## config.mk

```make
export PLATFORM = ihp-sg13g2
export DESIGN_NAME = rv_toggle_responder_flat
export DESIGN_NICKNAME = d
export VERILOG_FILES = /design/src/rtl/rv_toggle_responder_if.sv /design/src/rtl/rv_toggle_responder.sv /design/src/flat_wrapper.sv
export SDC_FILE = /design/constraint.sdc
export NUM_CORES = 1
export LEC_CHECK = 0
export ABC_AREA = 1
export BUFFER_PORTS_ARGS = -buffer_cell sg13g2_buf_2
export CORE_MARGIN = 20
export CORE_UTILIZATION = 33
export CTS_BUF_LIST = sg13g2_buf_4 sg13g2_buf_8
export CTS_CLUSTER_SIZE = 7
export DETAILED_ROUTE_END_ITERATION = 7
export PLACE_DENSITY = 0.66
export SYNTH_ARGS = -nofsm -noshare
export SYNTH_HDL_FRONTEND = slang
export SYNTH_SLANG_ARGS = --single-unit
```

## constraint.sdc

```tcl
create_clock -name clk -period 1 [get_ports clk]
set_input_delay 0.2 -clock clk [delete_from_list [all_inputs] [get_ports clk]]
set_output_delay 0.2 -clock clk [all_outputs]
set_load 0.02 [all_outputs]
```

## src/rtl/rv_toggle_responder_if.sv

```systemverilog
// Bundle of the toggle request/ack port facing the RISC-V initiator and the
// valid/ready memory port facing the backend, plus slot and status signals.
//   slave  : responder view (rv_* requests in, mem_* requests out)
//   master : environment view (initiator + backend + slot arbiter)
interface rv_toggle_responder_if #(
   parameter int unsigned ADDR_W = 20
);
   logic              rv_req;
   logic              rv_req_ack;
   logic [ADDR_W-1:0] rv_addr;
   logic              rv_we;
   logic [1:0]        rv_ds;
   logic [15:0]       rv_din;
   logic [15:0]       rv_dout;
   logic              slot_en;
   logic              mem_valid;
   logic              mem_ready;
   logic [ADDR_W-1:0] mem_addr;
   logic              mem_we;
   logic [1:0]        mem_be;
   logic [15:0]       mem_wdata;
   logic              mem_rvalid;
   logic [15:0]       mem_rdata;
   logic              busy;
   logic              timeout_err;

   modport slave (
      input  rv_req, rv_addr, rv_we, rv_ds, rv_din, slot_en,
             mem_ready, mem_rvalid, mem_rdata,
      output rv_req_ack, rv_dout, mem_valid, mem_addr, mem_we, mem_be,
             mem_wdata, busy, timeout_err
   );

   modport master (
      output rv_req, rv_addr, rv_we, rv_ds, rv_din, slot_en,
             mem_ready, mem_rvalid, mem_rdata,
      input  rv_req_ack, rv_dout, mem_valid, mem_addr, mem_we, mem_be,
             mem_wdata, busy, timeout_err
   );
endinterface

```

## src/rtl/rv_toggle_responder.sv

```systemverilog
// Responder for the RISC-V toggle request/ack halfword memory port.
// A request is pending whenever rv_req differs from rv_req_ack; it is latched,
// issued once to the valid/ready backend inside an allowed slot, and completed
// by toggling rv_req_ack. Reads are guarded by a timeout so a hung backend
// cannot stall the initiator forever.
// Ports:
//   clk     : SDRAM-domain clock
//   resetn  : synchronous active-low reset
//   bus     : rv_toggle_responder_if.slave (rv_* initiator side, mem_* backend
//             side, slot_en, busy, sticky timeout_err)
module rv_toggle_responder #(
   parameter int unsigned ADDR_W       = 20,
   parameter int unsigned READ_TIMEOUT = 255,
   parameter logic [15:0] TIMEOUT_DATA = 16'hFFFF
) (
   input logic                  clk,
   input logic                  resetn,
   rv_toggle_responder_if.slave bus
);

   localparam int unsigned DATA_W = 16;
   localparam int unsigned BE_W   = 2;
   localparam int unsigned CNT_W  = (READ_TIMEOUT > 1) ? $clog2(READ_TIMEOUT + 1) : 1;

   typedef enum logic [1:0] {
      S_IDLE   = 2'd0,
      S_ISSUE  = 2'd1,
      S_RDWAIT = 2'd2,
      S_ACK    = 2'd3
   } state_t;

   state_t state_q, state_d;

   logic              ack_q,      ack_d;
   logic              busy_q,     busy_d;
   logic [DATA_W-1:0] dout_q,     dout_d;
   logic              terr_q,     terr_d;
   logic [CNT_W-1:0]  cnt_q,      cnt_d;
   logic              mvalid_q,   mvalid_d;
   logic [ADDR_W-1:0] maddr_q,    maddr_d;
   logic              mwe_q,      mwe_d;
   logic [BE_W-1:0]   mbe_q,      mbe_d;
   logic [DATA_W-1:0] mwdata_q,   mwdata_d;
   logic [ADDR_W-1:0] lat_addr_q, lat_addr_d;
   logic              lat_we_q,   lat_we_d;
   logic [BE_W-1:0]   lat_ds_q,   lat_ds_d;
   logic [DATA_W-1:0] lat_din_q,  lat_din_d;

   logic              pending_c;
   logic              handshake_c;
   logic              timeout_c;
   logic [CNT_W-1:0]  cnt_inc_c;

   // Request detection, backend handshake and read timeout decode.
   assign pending_c   = (bus.rv_req != ack_q);
   assign handshake_c = mvalid_q & bus.mem_ready;
   assign cnt_inc_c   = cnt_q + CNT_W'(1);
   assign timeout_c   = (READ_TIMEOUT != 0) && (cnt_inc_c == CNT_W'(READ_TIMEOUT));

   // State register.
   always_ff @(posedge clk) begin
      if (!resetn) state_q <= S_IDLE;
      else         state_q <= state_d;
   end

   // Next-state logic. A null-strobe request spends one ISSUE cycle without
   // touching the backend so its ack lands one cycle ahead of a write.
   always_comb begin
      state_d = state_q;
      unique case (state_q)
         S_IDLE: begin
            if (pending_c) state_d = S_ISSUE;
         end
         S_ISSUE: begin
            if (lat_ds_q == '0)   state_d = S_ACK;
            else if (handshake_c) state_d = lat_we_q ? S_ACK : S_RDWAIT;
         end
         S_RDWAIT: begin
            if (bus.mem_rvalid || timeout_c) state_d = S_ACK;
         end
         S_ACK: begin
            state_d = S_IDLE;
         end
         default: state_d = S_IDLE;
      endcase
   end

   // Next values for every registered output and request latch.
   always_comb begin
      ack_d      = ack_q;
      busy_d     = busy_q;
      dout_d     = dout_q;
      terr_d     = terr_q;
      cnt_d      = cnt_q;
      mvalid_d   = mvalid_q;
      maddr_d    = maddr_q;
      mwe_d      = mwe_q;
      mbe_d      = mbe_q;
      mwdata_d   = mwdata_q;
      lat_addr_d = lat_addr_q;
      lat_we_d   = lat_we_q;
      lat_ds_d   = lat_ds_q;
      lat_din_d  = lat_din_q;

      unique case (state_q)
         S_IDLE: begin
            if (pending_c) begin
               lat_addr_d = bus.rv_addr;
               lat_we_d   = bus.rv_we;
               lat_ds_d   = bus.rv_ds;
               lat_din_d  = bus.rv_din;
               busy_d     = 1'b1;
            end
         end
         S_ISSUE: begin
            // Once valid is up, hold everything until the backend accepts.
            if (mvalid_q) begin
               if (bus.mem_ready) begin
                  mvalid_d = 1'b0;
                  cnt_d    = '0;
               end
            end else if ((lat_ds_q != '0) && bus.slot_en) begin
               mvalid_d = 1'b1;
               maddr_d  = lat_addr_q;
               mwe_d    = lat_we_q;
               mbe_d    = lat_we_q ? lat_ds_q : BE_W'(2'b11);
               mwdata_d = lat_din_q;
            end
         end
         S_RDWAIT: begin
            // Real data takes priority over a timeout in the same cycle.
            if (bus.mem_rvalid) begin
               dout_d = bus.mem_rdata;
            end else begin
               cnt_d = cnt_inc_c;
               if (timeout_c) begin
                  dout_d = TIMEOUT_DATA;
                  terr_d = 1'b1;
               end
            end
         end
         S_ACK: begin
            ack_d  = ~ack_q;
            busy_d = 1'b0;
         end
         default: ;
      endcase
   end

   // Output and latch registers.
   always_ff @(posedge clk) begin
      if (!resetn) begin
         ack_q      <= 1'b0;
         busy_q     <= 1'b0;
         dout_q     <= '0;
         terr_q     <= 1'b0;
         cnt_q      <= '0;
         mvalid_q   <= 1'b0;
         maddr_q    <= '0;
         mwe_q      <= 1'b0;
         mbe_q      <= '0;
         mwdata_q   <= '0;
         lat_addr_q <= '0;
         lat_we_q   <= 1'b0;
         lat_ds_q   <= '0;
         lat_din_q  <= '0;
      end else begin
         ack_q      <= ack_d;
         busy_q     <= busy_d;
         dout_q     <= dout_d;
         terr_q     <= terr_d;
         cnt_q      <= cnt_d;
         mvalid_q   <= mvalid_d;
         maddr_q    <= maddr_d;
         mwe_q      <= mwe_d;
         mbe_q      <= mbe_d;
         mwdata_q   <= mwdata_d;
         lat_addr_q <= lat_addr_d;
         lat_we_q   <= lat_we_d;
         lat_ds_q   <= lat_ds_d;
         lat_din_q  <= lat_din_d;
      end
   end

   assign bus.rv_req_ack  = ack_q;
   assign bus.rv_dout     = dout_q;
   assign bus.mem_valid   = mvalid_q;
   assign bus.mem_addr    = maddr_q;
   assign bus.mem_we      = mwe_q;
   assign bus.mem_be      = mbe_q;
   assign bus.mem_wdata   = mwdata_q;
   assign bus.busy        = busy_q;
   assign bus.timeout_err = terr_q;

endmodule

```

## src/flat_wrapper.sv

```systemverilog
// flat-port wrapper written by rule: the top's interface ports become plain ports
module rv_toggle_responder_flat 
#(
   parameter int unsigned ADDR_W       = 20,
   parameter int unsigned READ_TIMEOUT = 255,
   parameter logic [15:0] TIMEOUT_DATA = 16'hFFFF
)
  (clk, resetn, bus_rv_req, bus_rv_addr, bus_rv_we, bus_rv_ds, bus_rv_din, bus_slot_en, bus_mem_ready, bus_mem_rvalid, bus_mem_rdata, bus_rv_req_ack, bus_rv_dout, bus_mem_valid, bus_mem_addr, bus_mem_we, bus_mem_be, bus_mem_wdata, bus_busy, bus_timeout_err);
  rv_toggle_responder_if #(.ADDR_W(ADDR_W)) bus_i ();
  input logic clk;
  input logic resetn;
  input wire logic [$bits(bus_i.rv_req)-1:0] bus_rv_req;
  input wire logic [$bits(bus_i.rv_addr)-1:0] bus_rv_addr;
  input wire logic [$bits(bus_i.rv_we)-1:0] bus_rv_we;
  input wire logic [$bits(bus_i.rv_ds)-1:0] bus_rv_ds;
  input wire logic [$bits(bus_i.rv_din)-1:0] bus_rv_din;
  input wire logic [$bits(bus_i.slot_en)-1:0] bus_slot_en;
  input wire logic [$bits(bus_i.mem_ready)-1:0] bus_mem_ready;
  input wire logic [$bits(bus_i.mem_rvalid)-1:0] bus_mem_rvalid;
  input wire logic [$bits(bus_i.mem_rdata)-1:0] bus_mem_rdata;
  output wire logic [$bits(bus_i.rv_req_ack)-1:0] bus_rv_req_ack;
  output wire logic [$bits(bus_i.rv_dout)-1:0] bus_rv_dout;
  output wire logic [$bits(bus_i.mem_valid)-1:0] bus_mem_valid;
  output wire logic [$bits(bus_i.mem_addr)-1:0] bus_mem_addr;
  output wire logic [$bits(bus_i.mem_we)-1:0] bus_mem_we;
  output wire logic [$bits(bus_i.mem_be)-1:0] bus_mem_be;
  output wire logic [$bits(bus_i.mem_wdata)-1:0] bus_mem_wdata;
  output wire logic [$bits(bus_i.busy)-1:0] bus_busy;
  output wire logic [$bits(bus_i.timeout_err)-1:0] bus_timeout_err;
  assign bus_i.rv_req = bus_rv_req;
  assign bus_i.rv_addr = bus_rv_addr;
  assign bus_i.rv_we = bus_rv_we;
  assign bus_i.rv_ds = bus_rv_ds;
  assign bus_i.rv_din = bus_rv_din;
  assign bus_i.slot_en = bus_slot_en;
  assign bus_i.mem_ready = bus_mem_ready;
  assign bus_i.mem_rvalid = bus_mem_rvalid;
  assign bus_i.mem_rdata = bus_mem_rdata;
  assign bus_rv_req_ack = bus_i.rv_req_ack;
  assign bus_rv_dout = bus_i.rv_dout;
  assign bus_mem_valid = bus_i.mem_valid;
  assign bus_mem_addr = bus_i.mem_addr;
  assign bus_mem_we = bus_i.mem_we;
  assign bus_mem_be = bus_i.mem_be;
  assign bus_mem_wdata = bus_i.mem_wdata;
  assign bus_busy = bus_i.busy;
  assign bus_timeout_err = bus_i.timeout_err;
  rv_toggle_responder #(.ADDR_W(ADDR_W), .READ_TIMEOUT(READ_TIMEOUT), .TIMEOUT_DATA(TIMEOUT_DATA)) u_core (.clk(clk), .resetn(resetn), .bus(bus_i));
endmodule
```

==> report_table.html, run 1 <==
<table>
<tr><th>Metric</th><th>Value</th></tr>
<tr><th colspan="2">Timing</th></tr>
<tr><td>Setup repair after global routing missed its margin</td><td>yes</td></tr>
<tr><td>Number of hold violations in the final report</td><td>0</td></tr>
<tr><td>Worst-Margin Slew</td><td>0.171 ns</td></tr>
<tr><td>Total negative setup slack</td><td>-0.0257 ns</td></tr>
<tr><td>Final number of max-transition violations</td><td>0</td></tr>
<tr><td>Worst hold margin</td><td>0.160 ns</td></tr>
<tr><td>Crit path setup slack, layout</td><td>-0.0134 ns</td></tr>
<tr><td>Final worst path period share</td><td>101%</td></tr>
<tr><td>Worst-case clock skew</td><td>0.00498 ns</td></tr>
<tr><td>Total setup violations reported at the end of the flow</td><td>2</td></tr>
<tr><td>Minimum period implied by the final worst setup slack</td><td>1.01 ns</td></tr>
<tr><td>Peak clock frequency supported by timing</td><td>0.987 GHz</td></tr>
<tr><td>Worst rel slew slack</td><td>93.2%</td></tr>
<tr><td>Pins over their fanout limit</td><td>1</td></tr>
<tr><th colspan="2">Power and ir drop</th></tr>
<tr><td>Net switching fraction of the power</td><td>between 20% and 30%</td></tr>
<tr><td>Power density normalized to cell area</td><td>1100 nW/um2</td></tr>
<tr><td>Internal power summed over all cells</td><td>10.4 mW</td></tr>
<tr><td>Peak supply drop</td><td>roughly 31000 uV</td></tr>
<tr><td>Part of the power in registers</td><td>55.4%</td></tr>
<tr><td>Leakage</td><td>915 nW</td></tr>
<tr><td>Clk network pwr share</td><td>17.1%</td></tr>
<tr><td>Switching power</td><td>3.05 mW</td></tr>
<tr><td>Fraction of power consumed by combinational cells</td><td>27.5%</td></tr>
<tr><th colspan="2">Critical path</th></tr>
<tr><td>Minimum setup slack among reg-to-reg paths</td><td>-0.01 ns</td></tr>
<tr><td>Number of cells on the worst reg-to-reg path</td><td>10</td></tr>
<tr><td>Reg-to-reg critical path endpoint</td><td>u_core.bus.mem_addr[12]</td></tr>
<tr><td>Cell with the largest stage delay on the worst path</td><td>dfrbpq_2</td></tr>
<tr><td>Signal arrival time at the worst endpoint</td><td>1.12 ns</td></tr>
<tr><td>Required time reported for the critical path endpoint</td><td>approximately 1.1 ns</td></tr>
<tr><td>Delay of the slowest cell on the worst path</td><td>0.20 ns</td></tr>
<tr><td>CP Launch Type</td><td>flop</td></tr>
<tr><td>Classification of the worst setup path</td><td>reg -&gt; reg</td></tr>
<tr><td>Largest fanout on the critical path</td><td>8</td></tr>
<tr><td>CP endpoint kind</td><td>flop</td></tr>
<tr><td>Startpoint of the worst register-to-register path</td><td>u_core.state_q[0]</td></tr>
<tr><td>Crit path cell chain</td><td>inv_4, nor2_2, nand2_2, inv_4, nand2_2, inv_8, buf_16, buf_8, o21ai_1, a21oi_1</td></tr>
<tr><td>Critical Path Source</td><td>u_core.state_q[0]</td></tr>
<tr><td>Capturing element of the worst setup path</td><td>u_core.bus.mem_addr[12]</td></tr>
<tr><th colspan="2">Outcome</th></tr>
<tr><td>Violations in the final reports</td><td>fanout limit, setup timing</td></tr>
<tr><td>Run status</td><td>finished, violations left</td></tr>
<tr><th colspan="2">Clocking</th></tr>
<tr><td>Maximum level of the CTS H-tree</td><td>4</td></tr>
<tr><td>Clock latency on the worst-skew pair</td><td>around 0.24 ns</td></tr>
<tr><td>Clk slew on worst S/H paths</td><td>approximately 0.030 ns</td></tr>
<tr><td>Number of buffers added to fix hold violations after cts</td><td>0</td></tr>
<tr><td>Buffers from clock root to sink, at most</td><td>2</td></tr>
<tr><td>CTS tree</td><td>built</td></tr>
<tr><td>Number of buffers added by the clock tree synthesis step</td><td>17</td></tr>
<tr><td>Clock root buffer</td><td>buf_8</td></tr>
<tr><td>Sink Count</td><td>approximately 110</td></tr>
<tr><th colspan="2">Synth</th></tr>
<tr><td>Most frequently used flop master after synthesis</td><td>dfrbpq_1</td></tr>
<tr><td>Most area-consuming cells after synthesis</td><td>dfrbpq_1 61%, o21ai_1 9.9%, a21oi_1 7.9%, nor2_1 4.0%, inv_1 3.2%</td></tr>
<tr><td>Area of the mapped netlist</td><td>8680 um2</td></tr>
<tr><td>Synth warn</td><td>1</td></tr>
<tr><td>Fraction of synthesized cell area taken by the top area cell type</td><td>61.0%</td></tr>
<tr><td>Compound-gate portion of the synthesized area</td><td>just over 20%</td></tr>
<tr><td>Most repeated cell in the gate-level netlist after synthesis</td><td>dfrbpq_1</td></tr>
<tr><td>Xor-xnor portion of the synthesized cell area</td><td>0.167%</td></tr>
<tr><td>Fraction of the mapped netlist area in simple logic gates</td><td>9.35%</td></tr>
<tr><td>Cell type with the highest aggregate area in the netlist</td><td>dfrbpq_1</td></tr>
<tr><td>Share of the yosys chip area belonging to registers</td><td>61.0%</td></tr>
<tr><td>Flop and latch count out of synthesis</td><td>~110</td></tr>
<tr><td>Largest family of logic cells by synthesized area</td><td>compound AO/OA/AOI/OAI gates</td></tr>
<tr><td>Post-Syn Area per Cell</td><td>18.2 um2</td></tr>
<tr><td>Number of cells produced by synthesis</td><td>478</td></tr>
<tr><td>Number of distinct standard cells referenced by the synthesized netlist</td><td>26</td></tr>
<tr><td>Leading post-synthesis cells by instance count</td><td>108 x dfrbpq_1, 95 x o21ai_1, 76 x a21oi_1</td></tr>
<tr><td>Mux contribution to synthesized area</td><td>0%</td></tr>
<tr><th colspan="2">Global route</th></tr>
<tr><td>Antenna violations before repair</td><td>0</td></tr>
<tr><td>Overflow after GRT</td><td>0</td></tr>
<tr><td>Wire length of the first global-routing pass</td><td>approximately 26 mm</td></tr>
<tr><td>Maximum number of pins on one net before global-route repair</td><td>17</td></tr>
<tr><td>Aggregate global-route resource usage</td><td>under 10%</td></tr>
<tr><td>Via count of the first global-routing pass</td><td>~4000</td></tr>
<tr><th colspan="2">Floorplan</th></tr>
<tr><td>Standard cell core area</td><td>25700 um2</td></tr>
<tr><td>Effective utilization at floorplan</td><td>33.8%</td></tr>
<tr><td>Vert. Die Dim</td><td>202 um</td></tr>
<tr><td>Number of standard-cell rows in the floorplan</td><td>42</td></tr>
<tr><td>Number of well-tap cells placed</td><td>0</td></tr>
<tr><td>Die area</td><td>40900 um2</td></tr>
<tr><td>Die width</td><td>between 200 and 250 um</td></tr>
<tr><td># IOs</td><td>120</td></tr>
<tr><th colspan="2">Route</th></tr>
<tr><td>Number of remaining DRC errors</td><td>0</td></tr>
<tr><td>Metal4 routed WL</td><td>between 70 and 80 um</td></tr>
<tr><td>First drt pass iteration count</td><td>4</td></tr>
<tr><td>Average wire per cell in the routed design</td><td>21.2 um</td></tr>
<tr><td>Detailed-routed wire length on Metal3</td><td>8.05 mm</td></tr>
<tr><td>DRC violation total after the first TritonRoute iteration</td><td>90</td></tr>
<tr><td>Metal2 Wirelength</td><td>9.09 mm</td></tr>
<tr><td>Detail Route Antenna Nets</td><td>0</td></tr>
<tr><td>WL final</td><td>17.2 mm</td></tr>
<tr><td>Vias</td><td>3862</td></tr>
<tr><td>Average vias per placed instance</td><td>~4.8</td></tr>
<tr><th colspan="2">Layout</th></tr>
<tr><td>Post-route cell area</td><td>between 10000 and 15000 um2</td></tr>
<tr><td>Area Overhead vs Synth</td><td>41.7%</td></tr>
<tr><td>Share of cells above drive strength 1</td><td>between 20% and 30%</td></tr>
<tr><td>Number of nets in the final layout</td><td>870</td></tr>
<tr><td>Number of antenna diodes</td><td>0</td></tr>
<tr><th colspan="2">Place</th></tr>
<tr><td>Port Buffers</td><td>119</td></tr>
<tr><td>Post-Place Cell Area</td><td>around 11000 um2</td></tr>
<tr><td>RD Place Congestion</td><td>0.556</td></tr>
<tr><td>Half-perimeter wire length after placement</td><td>13.4 mm</td></tr>
<tr><th colspan="2">Hold path</th></tr>
<tr><td>Class of the tightest hold or removal check</td><td>in -&gt; reg</td></tr>
<tr><th colspan="2">Flow run</th></tr>
<tr><td>Maximum capacitance violations</td><td>0</td></tr>
</table>
kinds of logic (layout without fill, tap and decap cells):
family,after synthesis,after routing
AO/OA/AOI/OAI,185,185
flip-flops,108,108
AND/OR/NAND/NOR,98,98
buffers and inverters,85,311
other,1,108
XOR/XNOR,1,1
layer usage:
| metal | GRT usage (%) | vias up | share of wire, % |
|---|---|---|---|
| Metal3 | 9.96 | 19 | 47 |
| Metal4 | 0 | 0 | 0.45 |
| Metal5 | 0 | - | 0 |
| Metal2 | 12.6 | 1610 | 53 |
| Metal1 | - | 2233 | - |
area by class of cell:
| type | instances | area, um2 |
|---|---|---|
| fill | 1516 | 13400 |
| clock buffer | 17 | 401 |
| timing repair buffer | 235 | 2810 |
| multi-input combinational | 284 | 2650 |
| inverter | 55 | 334 |
| sequential | 108 | 5300 |
| clock inverter | 4 | 21.8 |
| tie | 108 | 784 |
what timing repair did:
item,4_1_cts,5_1_grt
pin swaps,2,26
gates resized for setup,10,57
endpoints found under the hold margin,0,0
endpoints found under the setup margin,54,81
setup buffers,3,24
power groups by stage:
stage / sequential, mW / combinational [mW] / clock [mW]
finish: 7.46 / 3.71 / 2.30
global route: 7.52 / 4.05 / 2.55
CTS: 7.46 / 2.99 / 2.38
detailed placement: 7.52 / 2.88 / 0
global placement: 7.50 / 2.84 / 0
floorplan: 7.71 / 1.44 / 0
worst min-delay path by stage:
stage / slack [ns] / to / cells after the start / from
after CTS: 0.15 / u_core.lat_din_q[7] / 3 / bus_rv_din[7]
after detailed placement: 0.28 / u_core.bus.mem_addr[11] / 2 / u_core.lat_addr_q[11]
after floorplan: 0.27 / u_core.bus.mem_wdata[7] / 2 / u_core.lat_din_q[7]
after global placement: 0.28 / u_core.bus.mem_addr[11] / 2 / u_core.lat_addr_q[11]
final: 0.16 / u_core.lat_din_q[0] / 3 / bus_rv_din[0]
after global routing: 0.14 / u_core.lat_din_q[9] / 3 / bus_rv_din[9]
per-stage QoR:
stage | power [mW] | util, % | instances | setup WS, ns
2_1_floorplan | 9.15 | - | 585 | 0.0606
3_3_place_gp | 10.3 | 42.9 | 763 | -0.0496
3_5_place_dp | 10.4 | 42.9 | 763 | -0.0549
4_1_cts | 12.8 | 45.0 | 787 | -0.00681
5_1_grt | 14.1 | 47.9 | 811 | -0.0684
6_report | 13.5 | 47.9 | 811 | -0.0134
worst max-delay path: cells and delay by family (launching register included):
| family | cells | cell delay [ns] |
|---|---|---|
| DFF | 1 | 0.20 |
| and+or+nand+nor | 3 | 0.24 |
| AOI/OAI and AO/OA | 2 | 0.15 |
| buffers and inverters | 5 | 0.29 |
registers in the layout (all words and copies together), names as in the netlist:
name,cells
u_core.cnt_q,8
u_core.bus.mem_valid,1
u_core.state_q,2
u_core.bus.busy,1
u_core.bus.mem_addr,20
u_core.lat_din_q,16
u_core.bus.rv_dout,16
u_core.bus.mem_we,1
u_core.bus.mem_wdata,16
u_core.bus.mem_be,2
u_core.lat_we_q,1
u_core.bus.timeout_err,1
u_core.bus.rv_req_ack,1
u_core.lat_addr_q,20
u_core.lat_ds_q,2
placed cells by master, fill, tap and decap left out, types with 10 or more instances in the layout:
cell type  count
nor2_2        11
buf_8         34
tiehi        108
buf_16        14
inv_1         52
nor2_1        42
a21oi_1       72
o21ai_1       95
buf_1         64
buf_2        133
nand2_2       10
dfrbpq_1     104
nand2_1       17
a21oi_2       17
Note: power is estimated with default switching activity, not from simulation.
==> inputs of run 2 (changes only) <==
- SETUP_SLACK_MARGIN: default -> 0.5
==> report_table.html, run 2 (synthesis results as in run 1) <==
<table>
<tr><th>Metric</th><th>Value</th></tr>
<tr><th colspan="2">Outcome</th></tr>
<tr><td>Run status</td><td>finished, violations left</td></tr>
<tr><td>Violations in the final reports</td><td>fanout limit, setup timing</td></tr>
<tr><th colspan="2">Route</th></tr>
<tr><td>Average wire per cell in the routed design</td><td>22.1 um (+4.2%)</td></tr>
<tr><td>Number of remaining DRC errors</td><td>0 (unchanged)</td></tr>
<tr><td>Average vias per placed instance</td><td>4.76 (about the same)</td></tr>
<tr><td>Vias</td><td>4100 (+6.2%)</td></tr>
<tr><td>WL final</td><td>19.0 mm (+11%)</td></tr>
<tr><td>First drt pass iteration count</td><td>4 (unchanged)</td></tr>
<tr><td>DRC violation total after the first TritonRoute iteration</td><td>116 (+29%)</td></tr>
<tr><td>Detail Route Antenna Nets</td><td>0 (unchanged)</td></tr>
<tr><th colspan="2">Floorplan</th></tr>
<tr><td>Number of well-tap cells placed</td><td>0 (unchanged)</td></tr>
<tr><td>Die width</td><td>202 um (unchanged)</td></tr>
<tr><td>Effective utilization at floorplan</td><td>33.8% (unchanged)</td></tr>
<tr><td>Die area</td><td>40900 um2 (unchanged)</td></tr>
<tr><td># IOs</td><td>120 (unchanged)</td></tr>
<tr><td>Number of standard-cell rows in the floorplan</td><td>42 (unchanged)</td></tr>
<tr><td>Standard cell core area</td><td>25700 um2 (unchanged)</td></tr>
<tr><td>Vert. Die Dim</td><td>202 um (unchanged)</td></tr>
<tr><th colspan="2">Timing</th></tr>
<tr><td>Worst-Margin Slew</td><td>0.198 ns (+0.0268 ns)</td></tr>
<tr><td>Minimum period implied by the final worst setup slack</td><td>1.06 ns (+0.0443 ns)</td></tr>
<tr><td>Final worst path period share</td><td>106% (+4.4 points)</td></tr>
<tr><td>Worst hold margin</td><td>0.164 ns (+0.00452 ns)</td></tr>
<tr><td>Crit path setup slack, layout</td><td>-0.0577 ns (-0.0443 ns)</td></tr>
<tr><td>Number of hold violations in the final report</td><td>0 (unchanged)</td></tr>
<tr><td>Peak clock frequency supported by timing</td><td>0.945 GHz (-4.2%)</td></tr>
<tr><td>Pins over their fanout limit</td><td>1 (unchanged)</td></tr>
<tr><td>Worst rel slew slack</td><td>92.1% (-1.1 points)</td></tr>
<tr><td>Final number of max-transition violations</td><td>0 (unchanged)</td></tr>
<tr><td>Total negative setup slack</td><td>-0.672 ns (-0.646 ns)</td></tr>
<tr><td>Worst-case clock skew</td><td>0.00472 ns (-0.000260 ns)</td></tr>
<tr><td>Setup repair after global routing missed its margin</td><td>yes</td></tr>
<tr><td>Total setup violations reported at the end of the flow</td><td>37 (+35)</td></tr>
<tr><th colspan="2">Clocking</th></tr>
<tr><td>Clk slew on worst S/H paths</td><td>0.03 ns (about the same)</td></tr>
<tr><td>Clock root buffer</td><td>buf_8</td></tr>
<tr><td>Number of buffers added by the clock tree synthesis step</td><td>17 (unchanged)</td></tr>
<tr><td>Number of buffers added to fix hold violations after cts</td><td>0 (unchanged)</td></tr>
<tr><td>Buffers from clock root to sink, at most</td><td>2 (unchanged)</td></tr>
<tr><td>Sink Count</td><td>108 (unchanged)</td></tr>
<tr><td>Clock latency on the worst-skew pair</td><td>0.24 ns (about the same)</td></tr>
<tr><td>Maximum level of the CTS H-tree</td><td>4 (unchanged)</td></tr>
<tr><td>CTS tree</td><td>built</td></tr>
<tr><th colspan="2">Layout</th></tr>
<tr><td>Area Overhead vs Synth</td><td>58.3%</td></tr>
<tr><td>Number of nets in the final layout</td><td>910 (+4.6%)</td></tr>
<tr><td>Fillers</td><td>1421 (-6.3%)</td></tr>
<tr><td>Share of cells above drive strength 1</td><td>40.9% (+11 points)</td></tr>
<tr><td>Number of antenna diodes</td><td>0 (unchanged)</td></tr>
<tr><td>Most common cell after layout, fill and taps aside</td><td>tiehi</td></tr>
<tr><td>Most frequent cells in the layout</td><td>108 x tiehi, 99 x buf_1, 95 x o21ai_1, 95 x buf_8, 83 x buf_2</td></tr>
<tr><th colspan="2">Global route</th></tr>
<tr><td>Overflow after GRT</td><td>0 (unchanged)</td></tr>
<tr><td>Maximum number of pins on one net before global-route repair</td><td>17 (unchanged)</td></tr>
<tr><td>Via count of the first global-routing pass</td><td>4299 (+6.3%)</td></tr>
<tr><td>Antenna violations before repair</td><td>0 (unchanged)</td></tr>
<tr><td>Aggregate global-route resource usage</td><td>6.19% (+0.62 points)</td></tr>
<tr><td>Wire length of the first global-routing pass</td><td>28.9 mm (+12%)</td></tr>
<tr><th colspan="2">Power and ir drop</th></tr>
<tr><td>Power density normalized to cell area</td><td>1030 nW/um2 (-5.9%)</td></tr>
<tr><td>Peak supply drop</td><td>33300 uV (+7.2%)</td></tr>
<tr><td>Leakage</td><td>872 nW (-4.7%)</td></tr>
<tr><th colspan="2">Flow run</th></tr>
<tr><td>Maximum capacitance violations</td><td>0 (unchanged)</td></tr>
<tr><th colspan="2">Critical path</th></tr>
<tr><td>Delay of the slowest cell on the worst path</td><td>0.20 ns (about the same)</td></tr>
<tr><td>Signal arrival time at the worst endpoint</td><td>1.17 ns (+0.05 ns)</td></tr>
<tr><td>Crit path cell chain</td><td>buf_2, nor2_1, nand2_2, buf_8, buf_8, buf_2, o21ai_1, a21oi_1</td></tr>
<tr><td>Largest fanout on the critical path</td><td>8 (unchanged)</td></tr>
<tr><td>CP Launch Type</td><td>flop</td></tr>
<tr><td>CP endpoint kind</td><td>flop</td></tr>
<tr><td>Cell with the largest stage delay on the worst path</td><td>dfrbpq_2</td></tr>
<tr><td>Required time reported for the critical path endpoint</td><td>1.11 ns (about the same)</td></tr>
<tr><td>Classification of the worst setup path</td><td>reg -&gt; reg</td></tr>
<tr><th colspan="2">Hold path</th></tr>
<tr><td>Class of the tightest hold or removal check</td><td>in -&gt; reg</td></tr>
<tr><th colspan="2">Place</th></tr>
<tr><td>Post-Place Setup Slack</td><td>-0.0288 ns (+0.0261 ns)</td></tr>
<tr><td>Port Buffers</td><td>119 (unchanged)</td></tr>
<tr><td>RD Place Congestion</td><td>0.561 (+0.88%)</td></tr>
<tr><td>Half-perimeter wire length after placement</td><td>13.7 mm (+2.2%)</td></tr>
</table>
-- run 2: cell count changes in the layout (fill, tap and decap cells not counted), moves of 6 or more --
| cell | before | now |
|---|---|---|
| dfrbpq_2 | 4 | 65 |
| nor2_1 | 42 | 14 |
| nand2_2 | 10 | 17 |
| buf_8 | 34 | 95 |
| nor2_2 | 11 | 39 |
| inv_1 | 52 | 59 |
| a21oi_1 | 72 | 66 |
| buf_2 | 133 | 83 |
| nand2_1 | 17 | 10 |
| a21oi_2 | 17 | 23 |
| dfrbpq_1 | 104 | 43 |
| buf_1 | 64 | 99 |
-- run 2: final timing paths --
path,from,cells past startpoint,endpoint,slack (ns)
worst max register to register,u_core.state_q[0],8,u_core.lat_addr_q[9],-0.06
worst min-delay path,bus_rv_ds[0],3,u_core.lat_ds_q[0],0.16
worst max-delay path,u_core.state_q[0],8,u_core.lat_addr_q[9],-0.06
worst min register to register,u_core.lat_addr_q[13],2,u_core.lat_addr_q[13],0.29
-- run 2: metrics by stage --
step,util (%),cell area (um2),std cells,total power [mW]
after floorplan,-,9680,585,9.42
after global placement,43.5,11200,760,10.4
after detailed placement,43.5,11200,760,10.5
after CTS,51.2,13100,841,13.8
after global routing,53.5,13700,861,14.8
final,53.5,13700,861,14.2
-- run 2: power by group --
part / switching, mW / total, mW / internal (mW)
registers: 0.326 / 7.63 / 7.31
clock network: 1.09 / 2.38 / 1.28
logic: 1.87 / 4.14 / 2.28
total: 3.29 / 14.2 / 10.9
-- run 2: cell type report --
cell class              count  area, um2  share of cell area (%)
flip-flops and latches    108       5410                    39.4
repair buffers            275       3900                    28.4
clock inverters            14       76.2                   0.555
tie cells                 108        784                    5.71
inverters                  55        350                    2.55
multi-input cells         284       2810                    20.5
clock buffers              17        401                    2.92
-- run 2: what timing repair did --
item                       4_1_cts  5_1_grt
setup buffers                   50       20
setup endpoints to repair      167      167
gates resized for setup        150       56
pin swaps                       17       31
-- run 2: critical path, delay by kind of cell, from the launching register on --
kind,cells,cell delay [ns]
buf+inv,4,0.35
compound gates,2,0.17
simple gates,2,0.20
flops,1,0.20
-- run 2: routing by layer --
metal   wire, um  global-route usage (%)  vias to the layer above
Metal4        80                       0                        2
Metal1         -                       -                     2319
Metal2     10500                    15.0                     1750
Metal3      8470                    10.3                       29
Metal5         7                       0                        -
==> inputs of run 3 (changes only) <==
- PLACE_DENSITY: 0.66 -> default
==> report_table.html, run 3 (synthesis results as in run 1) <==
<table>
<tr><th>Metric</th><th>Value</th></tr>
<tr><th colspan="2">Hold path</th></tr>
<tr><td>Sink of the worst hold path</td><td>u_core.lat_din_q[11]</td></tr>
<tr><td>Class of the tightest hold or removal check</td><td>in -&gt; reg</td></tr>
<tr><td>Worst Min Path Start</td><td>bus_rv_din[11]</td></tr>
<tr><td>Worst Hold Path Cells</td><td>3 (unchanged)</td></tr>
<tr><th colspan="2">Layout</th></tr>
<tr><td>Most common cell after layout, fill and taps aside</td><td>tiehi</td></tr>
<tr><td>Area Overhead vs Synth</td><td>57.1%</td></tr>
<tr><td>Share of cells above drive strength 1</td><td>40.0% (-0.91 points)</td></tr>
<tr><td>Most frequent cells in the layout</td><td>108 x tiehi, 103 x buf_1, 97 x buf_8</td></tr>
<tr><td>Number of nets in the final layout</td><td>918 (+0.88%)</td></tr>
<tr><td>Reg area</td><td>5410 um2 (about the same)</td></tr>
<tr><td>Number of antenna diodes</td><td>0 (unchanged)</td></tr>
<tr><td>Footprint of the multi-input gates</td><td>2780 um2 (-1.0%)</td></tr>
<tr><td>Fillers</td><td>1409 (-0.84%)</td></tr>
<tr><th colspan="2">Critical path</th></tr>
<tr><td>Required time reported for the critical path endpoint</td><td>1.11 ns (about the same)</td></tr>
<tr><td>Delay of the slowest cell on the worst path</td><td>0.19 ns (about the same)</td></tr>
<tr><td>Minimum setup slack among reg-to-reg paths</td><td>-0.02 ns (+0.04 ns)</td></tr>
<tr><td>CP endpoint kind</td><td>flop</td></tr>
<tr><td>Number of cells on the worst reg-to-reg path</td><td>9 (+1)</td></tr>
<tr><td>Largest fanout on the critical path</td><td>5 (-3)</td></tr>
<tr><td>Signal arrival time at the worst endpoint</td><td>1.13 ns (-0.04 ns)</td></tr>
<tr><td>Startpoint of the worst register-to-register path</td><td>u_core.state_q[0]</td></tr>
<tr><td>Cell with the largest stage delay on the worst path</td><td>dfrbpq_2</td></tr>
<tr><td>Reg-to-reg critical path endpoint</td><td>u_core.cnt_q[4]</td></tr>
<tr><td>Crit path cell chain</td><td>inv_4, buf_1, buf_1, nand2_2, nor2_2, nor2_2, nor3_2, nor2_1, nor3_2</td></tr>
<tr><td>CP Launch Type</td><td>flop</td></tr>
<tr><td>Classification of the worst setup path</td><td>reg -&gt; reg</td></tr>
<tr><th colspan="2">Timing</th></tr>
<tr><td>Final number of max-transition violations</td><td>0 (unchanged)</td></tr>
<tr><td>Number of hold violations in the final report</td><td>0 (unchanged)</td></tr>
<tr><td>Crit path setup slack, layout</td><td>-0.0215 ns (+0.0361 ns)</td></tr>
<tr><td>Final worst path period share</td><td>102% (-3.6 points)</td></tr>
<tr><td>Total setup violations reported at the end of the flow</td><td>6 (-84%)</td></tr>
<tr><td>Worst rel slew slack</td><td>93.3% (+1.2 points)</td></tr>
<tr><td>Peak clock frequency supported by timing</td><td>0.979 GHz (+3.5%)</td></tr>
<tr><td>Total negative setup slack</td><td>-0.0761 ns (+0.596 ns)</td></tr>
<tr><td>Setup repair after global routing missed its margin</td><td>yes</td></tr>
<tr><td>Pins over their fanout limit</td><td>1 (unchanged)</td></tr>
<tr><td>Worst-case clock skew</td><td>0.00572 ns (+0.000998 ns)</td></tr>
<tr><td>Minimum period implied by the final worst setup slack</td><td>1.02 ns (-0.0361 ns)</td></tr>
<tr><td>Worst-Margin Slew</td><td>0.168 ns (-0.0300 ns)</td></tr>
<tr><th colspan="2">Floorplan</th></tr>
<tr><td>Vert. Die Dim</td><td>202 um (unchanged)</td></tr>
<tr><td>Number of well-tap cells placed</td><td>0 (unchanged)</td></tr>
<tr><td>Die width</td><td>202 um (unchanged)</td></tr>
<tr><td>Effective utilization at floorplan</td><td>33.8% (unchanged)</td></tr>
<tr><td># IOs</td><td>120 (unchanged)</td></tr>
<tr><td>Die area</td><td>40900 um2 (unchanged)</td></tr>
<tr><td>Standard cell core area</td><td>25700 um2 (unchanged)</td></tr>
<tr><td>Number of standard-cell rows in the floorplan</td><td>42 (unchanged)</td></tr>
<tr><th colspan="2">Global route</th></tr>
<tr><td>Overflow after GRT</td><td>0 (unchanged)</td></tr>
<tr><td>Maximum number of pins on one net before global-route repair</td><td>17 (unchanged)</td></tr>
<tr><td>Aggregate global-route resource usage</td><td>6.18% (-0.0094 points)</td></tr>
<tr><td>Via count of the first global-routing pass</td><td>4281 (-0.42%)</td></tr>
<tr><td>Antenna violations before repair</td><td>0 (unchanged)</td></tr>
<tr><td>Wire length of the first global-routing pass</td><td>28.9 mm (-0.18%)</td></tr>
<tr><th colspan="2">Clocking</th></tr>
<tr><td>CTS tree</td><td>built</td></tr>
<tr><td>Clock latency on the worst-skew pair</td><td>0.23 ns (about the same)</td></tr>
<tr><td>Sink Count</td><td>108 (unchanged)</td></tr>
<tr><td>Clock root buffer</td><td>buf_8</td></tr>
<tr><td>Number of buffers added to fix hold violations after cts</td><td>0 (unchanged)</td></tr>
<tr><td>Maximum level of the CTS H-tree</td><td>4 (unchanged)</td></tr>
<tr><td>Buffers from clock root to sink, at most</td><td>2 (unchanged)</td></tr>
<tr><td>Clk slew on worst S/H paths</td><td>0.04 ns (about the same)</td></tr>
<tr><td>Number of buffers added by the clock tree synthesis step</td><td>17 (unchanged)</td></tr>
<tr><th colspan="2">Route</th></tr>
<tr><td>Top Metal Used</td><td>Metal4</td></tr>
<tr><td>Metal2 Wirelength</td><td>10.4 mm (-0.55%)</td></tr>
<tr><td>Vias</td><td>4075 (-0.61%)</td></tr>
<tr><td>Metal4 routed WL</td><td>207 um (+160%)</td></tr>
<tr><td>Average wire per cell in the routed design</td><td>22.0 um (-0.38%)</td></tr>
<tr><td>First drt pass iteration count</td><td>4 (unchanged)</td></tr>
<tr><td>Detail Route Antenna Nets</td><td>0 (unchanged)</td></tr>
<tr><td>Average vias per placed instance</td><td>4.69 (-1.4%)</td></tr>
<tr><td>Number of remaining DRC errors</td><td>0 (unchanged)</td></tr>
<tr><td>DRC violation total after the first TritonRoute iteration</td><td>137 (+18%)</td></tr>
<tr><td>Detailed-routed wire length on Metal3</td><td>8.49 mm (+0.22%)</td></tr>
<tr><td>WL final</td><td>19.1 mm (+0.43%)</td></tr>
<tr><th colspan="2">Place</th></tr>
<tr><td>Port Buffers</td><td>119 (unchanged)</td></tr>
<tr><td>RD Place Congestion</td><td>0.552 (-1.7%)</td></tr>
<tr><td>Half-perimeter wire length after placement</td><td>13.5 mm (-1.7%)</td></tr>
<tr><td>Post-Place Setup Slack</td><td>-0.0248 ns (+0.00405 ns)</td></tr>
<tr><th colspan="2">Outcome</th></tr>
<tr><td>Run status</td><td>finished, violations left</td></tr>
<tr><td>Violations in the final reports</td><td>fanout limit, setup timing</td></tr>
<tr><th colspan="2">Power and ir drop</th></tr>
<tr><td>Power density normalized to cell area</td><td>1030 nW/um2 (about the same)</td></tr>
<tr><td>Peak supply drop</td><td>13500 uV (-60%)</td></tr>
<tr><td>Leakage</td><td>879 nW (+0.75%)</td></tr>
<tr><th colspan="2">Flow run</th></tr>
<tr><td>Maximum capacitance violations</td><td>0 (unchanged)</td></tr>
</table>
run 3: changes by cell type in the layout (fill, tap and decap cells not counted), moves of 3 or more:
cell / previous run / this run
buf_4: 3 / 9
nor2_2: 39 / 36
buf_16: 12 / 7
nor2_1: 14 / 17
buf_1: 99 / 103
run 3: final cells by class:
type / instances / share of cell area (%)
multi-input cells: 284 / 20.4
tie cells: 108 / 5.75
clock buffers: 17 / 2.94
flip-flops and latches: 108 / 39.7
repair buffers: 283 / 28.2
inverters: 55 / 2.52
clock inverters: 13 / 0.519
run 3: what timing repair did:
item	in CTS	in global routing
setup endpoints to repair	167	167
pin swaps	23	35
setup buffers	62	30
resized for setup	155	35
run 3: power breakdown:
part           internal (mW)  switching (mW)
combinational           2.20            1.85
clock                   1.28            1.10
sequential              7.30           0.318
total                   10.8            3.27
run 3: worst max-delay path, delay by kind of cell (launching register included):
kind	cells	cell delay, ns
simple gates	6	0.53
flops	1	0.19
buf+inv	3	0.17
run 3: worst max-delay path by stage:
stage	from	endpoint	slack [ns]
2_1_floorplan	u_core.state_q[0]	u_core.bus.mem_addr[0]	0.10
3_3_place_gp	u_core.state_q[1]	u_core.bus.mem_addr[15]	-0.008
3_5_place_dp	u_core.state_q[1]	u_core.bus.mem_addr[14]	-0.02
4_1_cts	u_core.state_q[0]	u_core.bus.mem_addr[14]	0.008
5_1_grt	u_core.state_q[0]	u_core.state_q[0]	-0.10
6_report	u_core.state_q[0]	u_core.cnt_q[4]	-0.02
run 3: routing by layer:
layer / GRT usage [%] / vias to the layer above
Metal1: - / 2332
Metal2: 14.8 / 1697
Metal3: 10.4 / 46
Metal4: 0.0430 / 0
Metal5: 0 / -
run 3: metrics by stage:
stage	power, mW	cell area, um2	hold WS [ns]	util [%]	cells
floorplan	9.42	9680	0.268	-	585
global placement	10.3	11100	0.281	43.2	746
detailed placement	10.4	11100	0.286	43.2	746
CTS	13.8	13100	0.137	51.2	838
global route	14.7	13600	0.140	53.1	868
finish	14.1	13600	0.161	53.1	868
